[src/rtl/ram_param_sp_if.sv]
// ram_param_sp_if: access bus for the single-port parameterised RAM.
// The master drives the request fields; the slave returns the read word and status pulses.
interface ram_param_sp_if #(
    parameter int unsigned DATA_W = 8,
    parameter int unsigned ADDR_W = 7
) ();
    logic              CS;
    logic              read;
    logic              write;
    logic [ADDR_W-1:0] address;
    logic [DATA_W-1:0] write_data;
    logic [DATA_W-1:0] read_data;
    logic              rd_valid;
    logic              busy;
    logic              err;
    logic              par_err;

    modport master (
        output CS, read, write, address, write_data,
        input  read_data, rd_valid, busy, err, par_err
    );

    modport slave (
        input  CS, read, write, address, write_data,
        output read_data, rd_valid, busy, err, par_err
    );
endinterface

[src/rtl/ram_param_sp.sv]
// ram_param_sp: single-port RAM with a post-reset clear sweep and registered read port.
// After reset the array is zeroed one word per cycle (busy high); accesses are then accepted.
// Optional feature: define RAM_PARITY_EN to store an even-parity bit per word and flag
// mismatches on read through par_err.
module ram_param_sp #(
    parameter int unsigned DATA_W = 8,
    parameter int unsigned ADDR_W = 7
) (
    input logic           clk,
    input logic           rst,
    ram_param_sp_if.slave bus
);
    localparam int unsigned DEPTH = 2 ** ADDR_W;
`ifdef RAM_PARITY_EN
    localparam int unsigned MEM_W = DATA_W + 1;
`else
    localparam int unsigned MEM_W = DATA_W;
`endif

    typedef enum logic [0:0] {StClear, StIdle} state_e;

    state_e            state_q, state_d;
    logic [ADDR_W-1:0] clr_cnt_q, clr_cnt_d;

    logic [MEM_W-1:0]  mem [DEPTH];
    logic [MEM_W-1:0]  wr_word;
    logic [MEM_W-1:0]  rd_word;
    logic              rd_par_fail;

    logic              do_wr;
    logic              do_rd;
    logic              reject;

    logic [DATA_W-1:0] read_data_q;
    logic              rd_valid_q;
    logic              err_q;
    logic              par_err_q;

    assign rd_word = mem[bus.address];

`ifdef RAM_PARITY_EN
    // Parity bit sits above the data; an all-zero word (as left by the sweep) is consistent.
    assign wr_word     = {^bus.write_data, bus.write_data};
    assign rd_par_fail = ^rd_word;
`else
    assign wr_word     = bus.write_data;
    assign rd_par_fail = 1'b0;
`endif

    // Next-state logic: the sweep walks every address once, then parks in idle.
    always_comb begin
        state_d   = state_q;
        clr_cnt_d = clr_cnt_q;
        case (state_q)
            StClear: begin
                clr_cnt_d = clr_cnt_q + 1'b1;
                if (clr_cnt_q == {ADDR_W{1'b1}}) begin
                    state_d = StIdle;
                end
            end
            StIdle: begin
                state_d = StIdle;
            end
            default: begin
                state_d = StClear;
            end
        endcase
    end

    // Access decode: simultaneous read+write, or any request during the sweep, is rejected.
    always_comb begin
        do_wr  = 1'b0;
        do_rd  = 1'b0;
        reject = 1'b0;
        if (bus.CS && (bus.read || bus.write)) begin
            if (state_q == StClear || (bus.read && bus.write)) begin
                reject = 1'b1;
            end else if (bus.write) begin
                do_wr = 1'b1;
            end else begin
                do_rd = 1'b1;
            end
        end
    end

    // State and sweep counter registers.
    always_ff @(posedge clk) begin
        if (rst) begin
            state_q   <= StClear;
            clr_cnt_q <= '0;
        end else begin
            state_q   <= state_d;
            clr_cnt_q <= clr_cnt_d;
        end
    end

    // Storage array; deliberately not reset so contents only become zero via the sweep.
    always_ff @(posedge clk) begin
        if (!rst) begin
            if (state_q == StClear) begin
                mem[clr_cnt_q] <= '0;
            end else if (do_wr) begin
                mem[bus.address] <= wr_word;
            end
        end
    end

    // Registered read port and one-cycle status pulses.
    always_ff @(posedge clk) begin
        if (rst) begin
            read_data_q <= '0;
            rd_valid_q  <= 1'b0;
            err_q       <= 1'b0;
            par_err_q   <= 1'b0;
        end else begin
            rd_valid_q <= do_rd;
            err_q      <= reject;
            par_err_q  <= do_rd && rd_par_fail;
            if (do_rd) begin
                read_data_q <= rd_word[DATA_W-1:0];
            end
        end
    end

    assign bus.read_data = read_data_q;
    assign bus.rd_valid  = rd_valid_q;
    assign bus.err       = err_q;
    assign bus.par_err   = par_err_q;
    // Busy follows rst directly so it reads high for the whole reset window.
    assign bus.busy      = rst || (state_q == StClear);

endmodule
[src/flat_wrapper.sv]
// flat-port wrapper written by rule: the top's interface ports become plain ports
module ram_param_sp_flat 
#(
    parameter int unsigned DATA_W = 8,
    parameter int unsigned ADDR_W = 7
)
  (clk, rst, bus_CS, bus_read, bus_write, bus_address, bus_write_data, bus_read_data, bus_rd_valid, bus_busy, bus_err, bus_par_err);
  ram_param_sp_if #(.DATA_W(DATA_W), .ADDR_W(ADDR_W)) bus_i ();
  input logic clk;
  input logic rst;
  input wire logic [$bits(bus_i.CS)-1:0] bus_CS;
  input wire logic [$bits(bus_i.read)-1:0] bus_read;
  input wire logic [$bits(bus_i.write)-1:0] bus_write;
  input wire logic [$bits(bus_i.address)-1:0] bus_address;
  input wire logic [$bits(bus_i.write_data)-1:0] bus_write_data;
  output wire logic [$bits(bus_i.read_data)-1:0] bus_read_data;
  output wire logic [$bits(bus_i.rd_valid)-1:0] bus_rd_valid;
  output wire logic [$bits(bus_i.busy)-1:0] bus_busy;
  output wire logic [$bits(bus_i.err)-1:0] bus_err;
  output wire logic [$bits(bus_i.par_err)-1:0] bus_par_err;
  assign bus_i.CS = bus_CS;
  assign bus_i.read = bus_read;
  assign bus_i.write = bus_write;
  assign bus_i.address = bus_address;
  assign bus_i.write_data = bus_write_data;
  assign bus_read_data = bus_i.read_data;
  assign bus_rd_valid = bus_i.rd_valid;
  assign bus_busy = bus_i.busy;
  assign bus_err = bus_i.err;
  assign bus_par_err = bus_i.par_err;
  ram_param_sp #(.DATA_W(DATA_W), .ADDR_W(ADDR_W)) u_core (.clk(clk), .rst(rst), .bus(bus_i));
endmodule
[config.mk]
export PLATFORM = ihp-sg13g2
export DESIGN_NAME = ram_param_sp_flat
export DESIGN_NICKNAME = d
export VERILOG_FILES = /design/src/rtl/ram_param_sp_if.sv /design/src/rtl/ram_param_sp.sv /design/src/flat_wrapper.sv
export SDC_FILE = /design/constraint.sdc
export NUM_CORES = 1
export LEC_CHECK = 0
export ABC_AREA = 1
export BUFFER_PORTS_ARGS = -buffer_cell sg13g2_buf_2
export CORE_ASPECT_RATIO = 0.7
export CORE_MARGIN = 20
export CORE_UTILIZATION = 50
export CTS_CLUSTER_SIZE = 7
export DETAILED_ROUTE_END_ITERATION = 7
export HOLD_SLACK_MARGIN = 0.15
export MAX_ROUTING_LAYER = Metal4
export PLACE_DENSITY = 0.74
export SYNTH_ARGS = -nofsm -noshare
export SYNTH_HDL_FRONTEND = slang
export SYNTH_SLANG_ARGS = --single-unit
[constraint.sdc]
create_clock -name clk -period 2.1 [get_ports clk]
set_input_delay 0.42 -clock clk [delete_from_list [all_inputs] [get_ports clk]]
set_output_delay 0.42 -clock clk [all_outputs]
set_load 0.005 [all_outputs]
[ihp-sg13g2_excerpts/config.mk]
# Excerpt of ihp-sg13g2/config.mk
# The design's config.mk overrides what is set with ?=.
export DONT_USE_CELLS += \
sg13g2_lgcp_1 \
sg13g2_sighold \
sg13g2_slgcp_1 \
sg13g2_dfrbp_2
export CORE_MARGIN ?= 17.5
export PLACE_DENSITY ?= 0.65
export MIN_ROUTING_LAYER    ?= Metal2
export MAX_ROUTING_LAYER    ?= Metal5
[ihp-sg13g2_excerpts/tech.lef]
# Excerpt of ihp-sg13g2/lef/sg13g2_tech.lef
LAYER Metal2
  TYPE ROUTING ;
  DIRECTION VERTICAL ;
  PITCH 0.48 ;
  WIDTH 0.20 ;
END Metal2
LAYER Metal3
  TYPE ROUTING ;
  DIRECTION HORIZONTAL ;
  PITCH 0.42 ;
  WIDTH 0.20 ;
END Metal3
LAYER Metal4
  TYPE ROUTING ;
  DIRECTION VERTICAL ;
  PITCH 0.48 ;
  WIDTH 0.20 ;
END Metal4
LAYER Metal5
  TYPE ROUTING ;
  DIRECTION HORIZONTAL ;
  PITCH 0.42 ;
  WIDTH 0.20 ;
END Metal5
# Excerpt of ihp-sg13g2/lef/sg13g2_stdcell.lef
SITE CoreSite
  CLASS CORE ;
  SIZE 0.48 BY 3.78 ;
END CoreSite
[ihp-sg13g2_excerpts/setRC.tcl]
# Excerpt of ihp-sg13g2/setRC.tcl
# Resistance in kohm and capacitance in pF, per um of wire. Final timing uses extracted values instead.
set_layer_rc -layer Metal2 -resistance 2.53519E-03 -capacitance 1.69121E-04
set_layer_rc -layer Metal3 -resistance 1.54329E-03 -capacitance 1.82832E-04
set_layer_rc -layer Metal4 -resistance 6.31424E-04 -capacitance 1.66454E-04
set_layer_rc -layer Metal5 -resistance 6.84051E-04 -capacitance 8.57431E-05
set_wire_rc -signal -resistance 2.07259E-03 -capacitance 1.73072E-04
set_wire_rc -clock -resistance 2.48603E-03 -capacitance 1.44812E-04
[ihp-sg13g2_excerpts/cells.lib]
/* Parts of the Liberty data used for synthesis and timing (excerpt, values as in the source).
   Cells: for some kinds of gate, the type with the most total area after synthesis of the first
   run. Some cells of the worst setup path after synthesis of the first run are included. Delay
   tables are given for some arcs of that path, cut to the rows and columns near its slews and
   loads. Other cells, attributes and tables are omitted. */
/* ihp-sg13g2/lib/sg13g2_stdcell_typ_1p20V_25C.lib */
library (sg13g2_stdcell_typ_1p20V_25C) {
  delay_model : table_lookup;
  capacitive_load_unit (1,pf);
  leakage_power_unit : "1pW";
  time_unit : "1ns";
  voltage_unit : "1V";
  input_threshold_pct_fall : 50;
  input_threshold_pct_rise : 50;
  nom_temperature : 25;
  nom_voltage : 1.2;
  output_threshold_pct_fall : 50;
  output_threshold_pct_rise : 50;
  slew_lower_threshold_pct_fall : 20;
  slew_lower_threshold_pct_rise : 20;
  slew_upper_threshold_pct_fall : 80;
  slew_upper_threshold_pct_rise : 80;
  operating_conditions (sg13g2_stdcell_typ_1p20V_25C) {
    process : 1;
    temperature : 25;
    voltage : 1.2;
  }
  lu_table_template (TIMING_DELAY_7x7ds1) {
    variable_1 : input_net_transition;
    variable_2 : total_output_net_capacitance;
  }
  cell (sg13g2_buf_8) {
    area : 23.5872;
    cell_leakage_power : 692.69;
    pin (X) {
      direction : "output";
      function : "A";
      timing () {
        related_pin : "A";
        timing_sense : positive_unate;
        timing_type : combinational;
        cell_rise (TIMING_DELAY_7x7ds1) {
          index_1 ("0.0186, 0.0966");
          index_2 ("0.001, 0.1872");
          values ( \
            "0.0558704, 0.128711", \
            "0.0936785, 0.167695" \
          );
        }
        cell_fall (TIMING_DELAY_7x7ds1) {
          index_1 ("0.0186, 0.0966");
          index_2 ("0.001, 0.1872");
          values ( \
            "0.0630408, 0.128584", \
            "0.100198, 0.166951" \
          );
        }
      }
    }
    pin (A) {
      direction : "input";
      capacitance : 0.00856578;
      rise_capacitance : 0.00870885;
      fall_capacitance : 0.00842272;
    }
  }
  cell (sg13g2_dfrbpq_1) {
    area : 48.9888;
    cell_leakage_power : 510.516;
    pin (Q) {
      direction : "output";
      function : "IQ";
    }
    pin (CLK) {
      direction : "input";
      capacitance : 0.00276968;
      rise_capacitance : 0.00296935;
      fall_capacitance : 0.00253673;
    }
    pin (D) {
      direction : "input";
      capacitance : 0.00141962;
      rise_capacitance : 0.00140953;
      fall_capacitance : 0.00142972;
    }
    pin (RESET_B) {
      direction : "input";
      capacitance : 0.00508666;
      rise_capacitance : 0.00509659;
      fall_capacitance : 0.00507838;
    }
    ff (IQ,IQN) {
      clear : "RESET_B'";
      clocked_on : "CLK";
      next_state : "D";
    }
  }
  cell (sg13g2_inv_2) {
    area : 7.2576;
    pin (Y) {
      direction : "output";
      function : "!(A)";
      timing () {
        related_pin : "A";
        timing_sense : negative_unate;
        timing_type : combinational;
        cell_rise (TIMING_DELAY_7x7ds1) {
          index_1 ("0.0186, 0.0966, 0.174");
          index_2 ("0.001, 0.0468");
          values ( \
            "0.0178818, 0.0843021", \
            "0.0336635, 0.126716", \
            "0.0413265, 0.160105" \
          );
        }
      }
    }
    pin (A) {
      direction : "input";
      capacitance : 0.00567488;
      rise_capacitance : 0.0057764;
      fall_capacitance : 0.00557335;
    }
  }
  cell (sg13g2_nand2_1) {
    area : 7.2576;
    cell_leakage_power : 81.2456;
    pin (Y) {
      direction : "output";
      function : "!(A*B)";
    }
    pin (A) {
      direction : "input";
      capacitance : 0.00288593;
      rise_capacitance : 0.00292764;
      fall_capacitance : 0.00284422;
    }
    pin (B) {
      direction : "input";
      capacitance : 0.00297812;
      rise_capacitance : 0.00309603;
      fall_capacitance : 0.0028602;
    }
  }
  cell (sg13g2_nand2_2) {
    area : 10.8864;
    pin (Y) {
      direction : "output";
      function : "!(A*B)";
      timing () {
        related_pin : "B";
        timing_sense : negative_unate;
        timing_type : combinational;
        cell_fall (TIMING_DELAY_7x7ds1) {
          index_1 ("0.0186, 0.0966, 0.174, 0.3294, 0.6408");
          index_2 ("0.001, 0.0468");
          values ( \
            "0.0335398, 0.133185", \
            "0.0573555, 0.170153", \
            "0.0707263, 0.201703", \
            "0.0874377, 0.253501", \
            "0.109149, 0.33448" \
          );
        }
      }
    }
    pin (A) {
      direction : "input";
      capacitance : 0.00559162;
      rise_capacitance : 0.00568422;
      fall_capacitance : 0.00549903;
    }
    pin (B) {
      direction : "input";
      capacitance : 0.00571313;
      rise_capacitance : 0.00595231;
      fall_capacitance : 0.00547395;
    }
  }
  cell (sg13g2_nor2_2) {
    area : 10.8864;
    pin (Y) {
      direction : "output";
      function : "!(A+B)";
      timing () {
        related_pin : "A";
        timing_sense : negative_unate;
        timing_type : combinational;
        cell_rise (TIMING_DELAY_7x7ds1) {
          index_1 ("0.0186, 0.0966, 0.174");
          index_2 ("0.001, 0.0234, 0.039");
          values ( \
            "0.0393946, 0.106203, 0.15156", \
            "0.0627281, 0.136898, 0.183051", \
            "0.0745904, 0.16073, 0.209575" \
          );
        }
      }
    }
    pin (A) {
      direction : "input";
      capacitance : 0.00580332;
      rise_capacitance : 0.0057576;
      fall_capacitance : 0.00584904;
    }
    pin (B) {
      direction : "input";
      capacitance : 0.00560432;
      rise_capacitance : 0.00575112;
      fall_capacitance : 0.00545751;
    }
  }
  cell (sg13g2_o21ai_1) {
    area : 9.072;
    cell_leakage_power : 126.64;
    pin (Y) {
      direction : "output";
      function : "!((A1+A2)*B1)";
      timing () {
        related_pin : "A2";
        timing_sense : negative_unate;
        timing_type : combinational;
        cell_rise (TIMING_DELAY_7x7ds1) {
          index_1 ("0.0186, 0.0966");
          index_2 ("0.001, 0.0234");
          values ( \
            "0.0584838, 0.216364", \
            "0.0878974, 0.251992" \
          );
        }
      }
    }
    pin (A1) {
      direction : "input";
      capacitance : 0.00337155;
      rise_capacitance : 0.00346418;
      fall_capacitance : 0.00327892;
    }
    pin (A2) {
      direction : "input";
      capacitance : 0.0033406;
      rise_capacitance : 0.00352754;
      fall_capacitance : 0.00315366;
    }
    pin (B1) {
      direction : "input";
      capacitance : 0.00320963;
      rise_capacitance : 0.00329962;
      fall_capacitance : 0.00311964;
    }
  }
}
## Cells and area after synthesis of the first run, for the excerpt's cell types

Cells by type:

| cell | number | total area (µm²) |
|---|---|---|
| dfrbpq_1 | 1042 | 51046.3 |
| nand2_1 | 1543 | 11198.5 |
| o21ai_1 | 1182 | 10723.1 |
| buf_8 | 168 | 3962.6 |
| nand2_2 | 129 | 1404.3 |
| nor2_2 | 9 | 98.0 |
| inv_2 | 5 | 36.3 |
| types not in the excerpt (21) | 2134 | 20987.1 |
| total | 6212 | 99456.3 |

## Cell delays on the worst setup path before layout of the first run

No wires, ideal clock.

| launch | value |
|---|---|
| kind | in2reg |
| arrival at the input port | 0.4200 ns |

Arc by arc:

| cell | timing arc | edge in and out | input transition (ns) | load (pF) | arc delay (ns) | arrival at the output (ns) |
|---|---|---|---|---|---|---|
| buf_4 | A -> X | fall -> fall | 0.0000 | 0.0164 | 0.0642 | 0.4842 |
| inv_4 | A -> Y | fall -> rise | 0.0270 | 0.0309 | 0.0411 | 0.5253 |
| nand2_2 | B -> Y | rise -> fall | 0.0401 | 0.0084 | 0.0568 | 0.5821 |
| inv_2 | A -> Y | fall -> rise | 0.0448 | 0.0057 | 0.0309 | 0.6130 |
| nand2_2 | A -> Y | rise -> fall | 0.0241 | 0.0084 | 0.0458 | 0.6588 |
| buf_8 | A -> X | fall -> fall | 0.0427 | 0.0344 | 0.0863 | 0.7451 |
| buf_16 | A -> X | fall -> fall | 0.0291 | 0.0414 | 0.0753 | 0.8204 |
| o21ai_1 | A2 -> Y | fall -> rise | 0.0240 | 0.0174 | 0.1765 | 0.9970 |
| nand2_2 | B -> Y | rise -> fall | 0.2050 | 0.0113 | 0.1051 | 1.1021 |
| nor2_2 | A -> Y | fall -> rise | 0.0664 | 0.0087 | 0.0782 | 1.1803 |
| buf_8 | A -> X | rise -> rise | 0.0653 | 0.0377 | 0.0930 | 1.2733 |
| buf_16 | A -> X | rise -> rise | 0.0340 | 0.0568 | 0.0745 | 1.3478 |
| nand2_2 | A -> Y | rise -> fall | 0.0287 | 0.0084 | 0.0472 | 1.3950 |
| buf_8 | A -> X | fall -> fall | 0.0415 | 0.0338 | 0.0856 | 1.4806 |
| buf_16 | A -> X | fall -> fall | 0.0289 | 0.0310 | 0.0734 | 1.5540 |
| o21ai_1 | A1 -> Y | fall -> rise | 0.0221 | 0.0014 | 0.0710 | 1.6250 |

| end of the path | value |
|---|---|
| arrival time | 1.6250 ns |
| required time | 1.9699 ns |
| path slack | 0.3449 ns |

==> impl_metrics.env, run 1 <==
export IMPL_vias=46510
export IMPL_crit_path_end_kind="register"
export IMPL_dieArea_sq_um=236800
export IMPL_num_io_pins=32
export IMPL_clock_fmax_mhz=496.9
export IMPL_io_buffer_count=30
export IMPL_numCtsBuffers=198
export IMPL_dpl_instance_area_sq_um=109200
export IMPL_avgViaCountPerCell=5.866
export IMPL_avgRoutedWirePerCell_um=28.51
export IMPL_gp_congestion=0.5983
export IMPL_core_sq_um=197400
export IMPL_syn_to_final_growth_pct=19.41
export IMPL_drt_iter0_drc=2796
export IMPL_worst_pin_slew_ns=0.3493
export IMPL_cp_arrival_ns=2.30
export IMPL_synth_comb_area_leader="simple AND/OR/NAND/NOR gates"
export IMPL_min_period_over_period_pct=95.83
export IMPL_yosys_warnings=1
export IMPL_cts_root_buf="buf_16"
export IMPL_synth_most_common_cell="nand2_1"
export IMPL_drv_cap=0
export IMPL_drv_fanout=1
export IMPL_synth_common_cells="nand2_1 (1543), o21ai_1 (1182), dfrbpq_1 (1042)"
export IMPL_synth_mux_area_share_pct=0
export IMPL_wirelength_mm=226.1
export IMPL_clk_path_buf_depth=4
export IMPL_rows=98
export IMPL_wl_metal4_mm=10.43
export IMPL_hold_slack_ns=0.2835
export IMPL_rsz0062_at_grt="false"
export IMPL_drive_above_1_share_pct=13.05
export IMPL_wl_metal3_mm=112.6
export IMPL_wl_metal2_mm=103.0
export IMPL_syn_cell_area_sq_um=99460
export IMPL_synth_area_leaders="dfrbpq_1 (51%), nand2_1 (11%), o21ai_1 (11%), nand3_1 (5.7%), buf_8 (4.0%)"
export IMPL_die_h_um=413.1
export IMPL_hold_path_class="primary input to register"
export IMPL_fin_crit_ns=2.012
export IMPL_slew_headroom_pct=86.07
export IMPL_power_leakage_nw=5697
export IMPL_cp_slowest_stage_delay_ns=0.23
export IMPL_ys_seq_area_share_pct=51.33
export IMPL_grt_usage_pct=16.52
export IMPL_overflow=0
export IMPL_start_util_pct=50.39
export IMPL_fin_area_sq_um=118800
export IMPL_grt_max_degree=17
export IMPL_path_max_fanout=8
export IMPL_diodes=0
export IMPL_synthCells=6212
export IMPL_clk_pin_slew_worst_paths_ns=0.02
export IMPL_synth_xor_area_share_pct=0
export IMPL_antenna_found_initial=1
export IMPL_synth_distinct_cells=28
export IMPL_hold_viol=0
export IMPL_drc_errors=0
export IMPL_worstSkewPairLatency_ns=0.43
export IMPL_hpwlAfterDp_mm=172.1
export IMPL_critPathKind="register to register"
export IMPL_ir_drop_uv=18540
export IMPL_setup_viol=0
export IMPL_die_w_um=573.1
export IMPL_ff2ff_path_depth=13
export IMPL_syn_avg_cell_area_sq_um=16.01
export IMPL_nets=7940
export IMPL_ys_seq_elements=1042
export IMPL_synth_main_ff_cell="dfrbpq_1"
export IMPL_pwr_density_cell_nw_per_um2=421.4
export IMPL_synth_top_area_share_pct=51.33
export IMPL_grt_pass1_wl_mm=338.6
export IMPL_report_final_slew_viol_count=0
export IMPL_status="complete, but fails checks"
export IMPL_cts_sinks=1042
export IMPL_path_cells="inv_2 -> nor3_2 -> nand2_2 -> buf_4 -> buf_1 -> o21ai_1 -> buf_1 -> nand2_2 -> nor2_1 -> buf_8 -> nand2_1 -> buf_2 -> o21ai_1"
export IMPL_cts_tree="built"
export IMPL_critPathSlowestCell="dfrbpq_2"
export IMPL_dr_pass1_iters=5
export IMPL_skew_ns=0.02124
export IMPL_holdBufCountCts=0
export IMPL_grt_pass1_vias=47090
export IMPL_synthSimpleGateAreaFrac_pct=23.51
export IMPL_synth_area_leader_cell="dfrbpq_1"
export IMPL_violations="fanout limit"
export IMPL_start_kind="register"
export IMPL_antenna_left=0
export IMPL_n_tap_cell=0
export IMPL_synth_compound_area_share_pct=12.88
export IMPL_min_path_cells=3
export IMPL_h_tree_depth=5
export IMPL_required_ns=2.39
==> where the power goes <==
part	internal (mW)	switching (mW)
clock	14.5	6.70
combinational	0.688	1.28
sequential	26.9	0.00394
total	42.1	7.98
==> worst max-delay path: cells and delay by family (launching register included) <==
kind	cells	cell delay (ns)
buffers and inverters	6	0.74
DFF	1	0.23
AOI/OAI and AO/OA	2	0.33
and+or+nand+nor	5	0.57
==> cells in the final DEF (no fill, tap or decap), drive strengths merged <==
master / instances
a21oi: 219
o21ai: 1182
dfrbpq: 1042
tiehi: 1042
buf: 1324
tielo: 1
nand3b: 83
inv: 259
nand3: 621
nand2b: 292
and2: 1
nor3: 21
a22oi: 2
nor2: 154
a21o: 6
nor2b: 9
nand2: 1672
==> registers in the layout (all words and copies together) (netlist names) <==
signal and count:
u_core.mem 1024, u_core.bus.read_data 8, u_core.clr_cnt_q 7, u_core.bus.err 1, u_core.bus.rd_valid 1, u_core.state_q 1
==> layer usage <==
metal	global-route usage [%]	up-vias	part of all wire [%]
Metal4	0.4016	0	4.6
Metal1	-	23480	-
Metal2	25.82	21490	46
Metal5	-	-	0
Metal3	22.03	1547	50
==> layout make-up <==
type                            count  area [sq um]
Fill cell                       10080         78610
Sequential cell                  1042         51050
Multi-Input combinational cell   4262         36220
Timing Repair Buffer             1115         13000
Clock buffer                      209          9480
Tie cell                         1043          7570
Inverter                          258          1430
Clock inverter                      1         5.443
==> cells by family (layout without fill, tap and decap cells) <==
group / Yosys count / count (layout)
compound gates: 1409 / 1409
buf+inv: 906 / 1583
flops: 1042 / 1042
other cells: 2 / 1043
simple gates: 2853 / 2853
==> per-stage QoR <==
stage / instances / util, % / worst slack, ns / TNS, ns / total power [mW]
after floorplan: 7253 / - / 0.3449 / 0 / 28.22
after global placement: 7711 / 55.31 / -0.2517 / -5.607 / 28.96
after detailed placement: 7715 / 55.32 / -0.2962 / -25.36 / 28.99
after CTS: 7925 / 60.13 / 0.01498 / 0 / 49.96
after global routing: 7930 / 60.17 / 0.02384 / 0 / 50.97
final: 7930 / 60.17 / 0.08761 / 0 / 50.04
==> timing repair <==
| action | 4_1_cts | 5_1_grt |
|---|---|---|
| gates resized for setup | 0 | 10 |
| hold endpoints to repair | 0 | 0 |
| endpoints found under the setup margin | 0 | 102 |
| setup buffers | 0 | 5 |
==> path summary, 6_finish.rpt <==
| path | start | end | slack (ns) |
|---|---|---|---|
| worst max-delay path | u_core.state_q | u_core.mem[16][5] | 0.09 |
| worst min-delay path | bus_read | u_core.bus.err | 0.28 |
| worst max register to register | u_core.state_q | u_core.mem[16][5] | 0.09 |
| worst min register to register | u_core.mem[7][4] | u_core.mem[7][4] | 0.29 |
(Power assumes the default switching activity.)
==> run 2, diff against run 1 <==
Settings changed: CORE_MARGIN 20 to 35, SLEW_MARGIN set to 20.
==> run 2 against run 1 <==
Compared with the run above:
- the run ends with fanout limit, setup timing unresolved
- register-to-register slack better by 0.06 ns
- die area is 13% higher
- sequential share of layout area is 0.52 points lower
- clock skew is 0.012 ns higher
- global-route usage is 2.0 points lower
- final cell count is 1.1% higher
- sequential power hardly changed
==> impl_metrics.env, run 2 (synthesis gave the netlist of run 1 again) <==
export IMPL_status="complete, but fails checks"
export IMPL_violations="fanout limit, setup timing"
export IMPL_rows=97
export IMPL_cts_sinks=1042
export IMPL_final_common_cell="nand2_1"
export IMPL_clk_pin_slew_worst_paths_ns=0.02
export IMPL_top_register="u_core.mem"
export IMPL_switchingPower_mw=7.963
export IMPL_cts_root_buf="buf_16"
export IMPL_pwr_density_cell_nw_per_um2=416.5
export IMPL_setup_viol=1
export IMPL_cp_slowest_stage_delay_ns=0.28
export IMPL_cts_tree="built"
export IMPL_p_sw_share_pct=15.91
export IMPL_vias=46360
export IMPL_worst_pin_slew_ns=0.3590
export IMPL_overflow=0
export IMPL_report_final_slew_viol_count=0
export IMPL_die_w_um=603.1
export IMPL_fin_crit_ns=2.121
export IMPL_critPathKind="primary input to register"
export IMPL_n_tap_cell=0
export IMPL_grt_max_degree=17
export IMPL_path_cells="buf_2 -> inv_2 -> buf_4 -> buf_8 -> buf_2 -> buf_1 -> nand2_1 -> nand3_1 -> nand3_1 -> nand3_1 -> nand3_1 -> buf_4 -> nand3_1 -> nand3_1 -> nand2_1 -> a21oi_1"
export IMPL_critPathSlowestCell="nand3_1"
export IMPL_diodes=0
export IMPL_num_io_pins=32
export IMPL_drv_fanout=1
export IMPL_crit_path_end_kind="register"
export IMPL_drive_above_1_share_pct=13.36
export IMPL_drt_iter0_drc=2704
export IMPL_place_ws_ns=-0.8544
export IMPL_numCtsBuffers=198
export IMPL_p_int_mw=42.09
export IMPL_drc_errors=0
export IMPL_dieArea_sq_um=267200
export IMPL_clock_fmax_mhz=471.6
export IMPL_hpwlAfterDp_mm=170.9
export IMPL_antenna_left=0
export IMPL_ir_drop_uv=11730
export IMPL_dpl_instance_area_sq_um=110400
export IMPL_hold_viol=0
export IMPL_avgRoutedWirePerCell_um=27.96
export IMPL_setup_tns_ns=-0.02055
export IMPL_worstSkewPairLatency_ns=0.43
export IMPL_pwr_share_comb_pct=4.0
export IMPL_hold_slack_ns=0.2847
export IMPL_grt_usage_pct=14.48
export IMPL_path_max_fanout=8
export IMPL_gp_congestion=0.6039
export IMPL_mostFrequentLayoutCells="nand2_1 (1539), o21ai_1 (1182), dfrbpq_1 (1042), tiehi (1042), nand3_1 (621)"
export IMPL_rrSetupSlack_ns=0.15
export IMPL_grt_pass1_vias=47460
export IMPL_syn_to_final_growth_pct=20.86
export IMPL_timing_final_ws_setup_ns=-0.02055
export IMPL_n_fill_cell=9836
export IMPL_slew_headroom_pct=85.68
export IMPL_core_sq_um=195400
export IMPL_path_common_cell="nand3_1"
export IMPL_hold_path_class="register to register"
export IMPL_h_tree_depth=5
export IMPL_largest_reg_flops=1024
export IMPL_nets=8028
export IMPL_power_leakage_nw=5510
export IMPL_min_period_over_period_pct=101.0
export IMPL_required_ns=2.41
export IMPL_avgViaCountPerCell=5.782
export IMPL_start_kind="primary input"
export IMPL_die_h_um=443.1
export IMPL_power_frac_seq_pct=53.8
export IMPL_clk_path_buf_depth=4
export IMPL_cp_arrival_ns=2.43
export IMPL_dr_pass1_iters=5
export IMPL_grt_pass1_wl_mm=337.5
export IMPL_wirelength_mm=224.1
export IMPL_antenna_found_initial=1
export IMPL_drv_cap=0
export IMPL_start_util_pct=50.91
export IMPL_fin_area_sq_um=120200
export IMPL_io_buffer_count=30
export IMPL_post_route_util_pct=61.53
export IMPL_skew_ns=0.03348
export IMPL_p_clk_share_pct=42.2
run 2: cell types whose count changed in the layout (fill, tap and decap cells not counted), moves of 8 or more:
cell,delta
buf_1,+51
buf_16,+8
buf_2,-23
buf_8,+17
buf_4,+32
run 2: path summary, 6_finish.rpt:
| path | start | endpoint | cells after the start |
|---|---|---|---|
| setup / recovery | bus_address[2] | u_core.bus.read_data[5] | 16 |
| hold / removal | u_core.mem[121][1] | u_core.mem[121][1] | 2 |
| setup reg to reg | u_core.state_q | u_core.mem[4][3] | 14 |
| hold reg to reg | u_core.mem[121][1] | u_core.mem[121][1] | 2 |
run 2: critical path: cells and delay by family:
kind | cells | cell delay, ns
AND/OR/NAND/NOR | 8 | 1.13
buffers and inverters | 7 | 0.80
AO/OA/AOI/OAI | 1 | 0.06
run 2: cell type report:
type | count | area [sq um] | share of cell area, %
tie | 1043 | 7570 | 6.297
inverter | 258 | 1432 | 1.191
timing repair buffer | 1203 | 14440 | 12.02
clock inverter | 1 | 5.443 | 0.004528
sequential | 1042 | 51050 | 42.47
clock buffer | 209 | 9480 | 7.887
multi-input combinational | 4262 | 36230 | 30.14
run 2: power groups by stage:
stage / Clock [mW] / Combinational [mW] / Sequential [mW]
floorplan: 0 / 1.10 / 27.1
global placement: 0 / 1.86 / 27.1
detailed placement: 0 / 1.89 / 27.1
CTS: 21.1 / 1.91 / 26.9
global route: 21.9 / 2.18 / 26.9
finish: 21.1 / 2.00 / 26.9
run 2: layer usage:
metal	track usage [%]	wire length, um	up-vias
Metal2	22.59	103600	21480
Metal3	19.48	112500	1217
Metal5	-	0	-
Metal4	0.2339	8071	0
Metal1	-	-	23660
run 2: repair_timing:
item / 4_1_cts / 5_1_grt
setup endpoints to repair: 8 / 211
endpoints found under the hold margin: 1 / 0
pin swaps: 3 / 14
hold buffers: 3 / 0
setup buffers: 0 / 15
gates resized for setup: 4 / 25
cloned: 0 / 0
run 2: per-stage QoR:
| stage | power, mW | std cells |
|---|---|---|
| 4_1_cts | 49.96 | 8003 |
| 3_3_place_gp | 28.98 | 7782 |
| 6_report | 50.06 | 8018 |
| 5_1_grt | 50.99 | 8018 |
| 2_1_floorplan | 28.22 | 7253 |
| 3_5_place_dp | 29.01 | 7792 |
==> run 3, diff against run 2 <==
Clock period 2.1 ns to 2 ns, I/O delays scaled along.
==> run 3 against run 2 <==
Compared with the run above:
- the flow finishes with violations (fanout limit)
- non-clock buffer count increased by 7
- sequential power is 5% higher
- utilization is essentially flat
- hold slack got worse by 0.0018 ns
- critical path type unchanged
- largest cell class unchanged
==> impl_metrics.env, run 3 (synthesis gave the netlist of run 1 again) <==
export IMPL_largest_reg_flops=1024
export IMPL_path_cells="buf_2 -> buf_8 -> buf_16 -> buf_8 -> buf_1 -> buf_1 -> nand3b_1 -> nand3_1 -> nand3_1 -> buf_4 -> nand3_1 -> nand3_1 -> nand2_1 -> buf_4 -> nand2_1 -> nand2_1 -> nor2b_1 -> nor2b_1"
export IMPL_vias=46690
export IMPL_drc_errors=0
export IMPL_fin_crit_ns=1.960
export IMPL_cts_tree="built"
export IMPL_overflow=0
export IMPL_cts_sinks=1042
export IMPL_min_path_cells=2
export IMPL_min_from="u_core.mem[35][2]"
export IMPL_die_w_um=603.1
export IMPL_start_util_pct=50.91
export IMPL_worstSkewPairLatency_ns=0.44
export IMPL_status="complete, but fails checks"
export IMPL_core_sq_um=195400
export IMPL_clock_fmax_mhz=510.2
export IMPL_gp_congestion=0.6073
export IMPL_top_register="u_core.mem"
export IMPL_grt_max_degree=17
export IMPL_drive_above_1_share_pct=13.74
export IMPL_required_ns=2.30
export IMPL_path_common_cell="nand3_1"
export IMPL_drt_iter0_drc=2681
export IMPL_crit_path_end_kind="register"
export IMPL_path_delay_family="simple AND/OR/NAND/NOR gates"
export IMPL_cp_slowest_stage_delay_ns=0.18
export IMPL_hold_viol=0
export IMPL_hpwlAfterDp_mm=172.7
export IMPL_final_common_cell="nand2_1"
export IMPL_ir_drop_uv=24660
export IMPL_diodes=0
export IMPL_worst_pin_slew_ns=0.3355
export IMPL_r2r_start="u_core.state_q"
export IMPL_avgRoutedWirePerCell_um=28.40
export IMPL_cts_root_buf="buf_16"
export IMPL_syn_to_final_growth_pct=20.94
export IMPL_rsz0062_at_grt="false"
export IMPL_power_total_mw=52.57
export IMPL_min_period_over_period_pct=98.01
export IMPL_dr_pass1_iters=5
export IMPL_power_leakage_nw=5514
export IMPL_setup_viol=0
export IMPL_path_max_fanout=8
export IMPL_ff2ff_path_depth=15
export IMPL_slew_headroom_pct=86.62
export IMPL_timing_critical_path_buf_inv=8
export IMPL_fin_area_sq_um=120300
export IMPL_io_buffer_count=30
export IMPL_numCtsBuffers=198
export IMPL_rrSetupSlack_ns=0.11
export IMPL_grt_pass1_vias=47120
export IMPL_antenna_found_initial=0
export IMPL_pwr_density_cell_nw_per_um2=437.0
export IMPL_grt_usage_pct=14.73
export IMPL_avgViaCountPerCell=5.818
export IMPL_reg2reg_to="u_core.mem[96][2]"
export IMPL_clk_path_buf_depth=4
export IMPL_cp_arrival_ns=2.26
export IMPL_skew_ns=0.02443
export IMPL_wirelength_mm=227.9
export IMPL_hold_slack_ns=0.2830
export IMPL_critPathSlowestCell="nand3_1"
export IMPL_hold_path_class="register to register"
export IMPL_whs_endpoint="u_core.mem[35][2]"
export IMPL_drv_cap=0
export IMPL_mostFrequentLayoutCells="nand2_1 (1537), o21ai_1 (1182), tiehi (1042)"
export IMPL_grt_pass1_wl_mm=341.3
export IMPL_die_h_um=443.1
export IMPL_nets=8035
export IMPL_start_kind="primary input"
export IMPL_rows=97
export IMPL_h_tree_depth=5
export IMPL_dieArea_sq_um=267200
export IMPL_dpl_instance_area_sq_um=110500
export IMPL_clk_pin_slew_worst_paths_ns=0.02
export IMPL_report_final_slew_viol_count=0
export IMPL_num_io_pins=32
export IMPL_violations="fanout limit"
export IMPL_n_tap_cell=0
export IMPL_critPathKind="primary input to register"
export IMPL_drv_fanout=1
export IMPL_antenna_left=0
run 3: cell types whose count changed in the layout (fill, tap and decap cells not counted), sizes merged:
cell         delta
dlygate4sd3     -1
dlygate4sd2     +1
buf             +7
run 3: repair_timing:
item,CTS,global route
hold buffers,3,0
resized for setup,1,25
pin swaps,1,8
hold endpoints to repair,1,0
setup buffers,3,17
setup endpoints to repair,14,283
run 3: final cells by class:
cell class	instances	area, sq um
timing repair buffer	1210	14520
clock inverter	1	5.443
multi-input combinational	4262	36230
fill	9807	75070
clock buffer	209	9480
sequential	1042	51050
tie	1043	7570
inverter	258	1435
run 3: layer usage:
metal   global-route usage (%)  vias to the layer above  wire (um)
Metal1                       -                    23680          -
Metal2                   23.19                    21620     105600
Metal4                  0.2568                        0       8991
Metal3                   19.62                     1391     113300
Metal5                       -                        -          0
run 3: per-stage QoR:
stage	setup WS, ns	util (%)	TNS [ns]	instances
floorplan	0.2649	-	0	7253
global placement	-0.3115	56.52	-34.74	7785
finish	0.03988	61.57	0	8025
global route	0.01166	61.57	0	8025
detailed placement	-0.3628	56.55	-68.75	7793
CTS	0.007877	61.46	0	8009
run 3: report_power, final:
| part | switching (mW) | internal [mW] |
|---|---|---|
| registers | 0.00398 | 28.3 |
| clock network | 7.05 | 15.2 |
| logic | 1.33 | 0.735 |
run 3: worst register-to-register path, stage by stage (launching register included):
cell and delay, ns:
dfrbpq_2 0.19, inv_4 0.04, nor3_2 0.09, nand2_2 0.13, buf_8 0.12, buf_2 0.09
nand2b_1 0.05, o21ai_1 0.09, inv_1 0.10, nand2_2 0.10, nor2_1 0.20, buf_8 0.15
buf_8 0.09, nand2_2 0.11, buf_4 0.13, o21ai_1 0.09
run 3: worst max path at each step:
stage / from / end / slack (ns) / depth (start not counted)
finish: bus_address[2] / u_core.bus.read_data[2] / 0.04 / 18
global route: u_core.state_q / u_core.mem[109][1] / 0.01 / 15
CTS: u_core.state_q / u_core.mem[102][4] / 0.008 / 14
detailed placement: bus_address[2] / u_core.bus.read_data[2] / -0.36 / 18
global placement: bus_address[2] / u_core.bus.read_data[6] / -0.31 / 17
floorplan: rst / u_core.mem[5][7] / 0.26 / 16
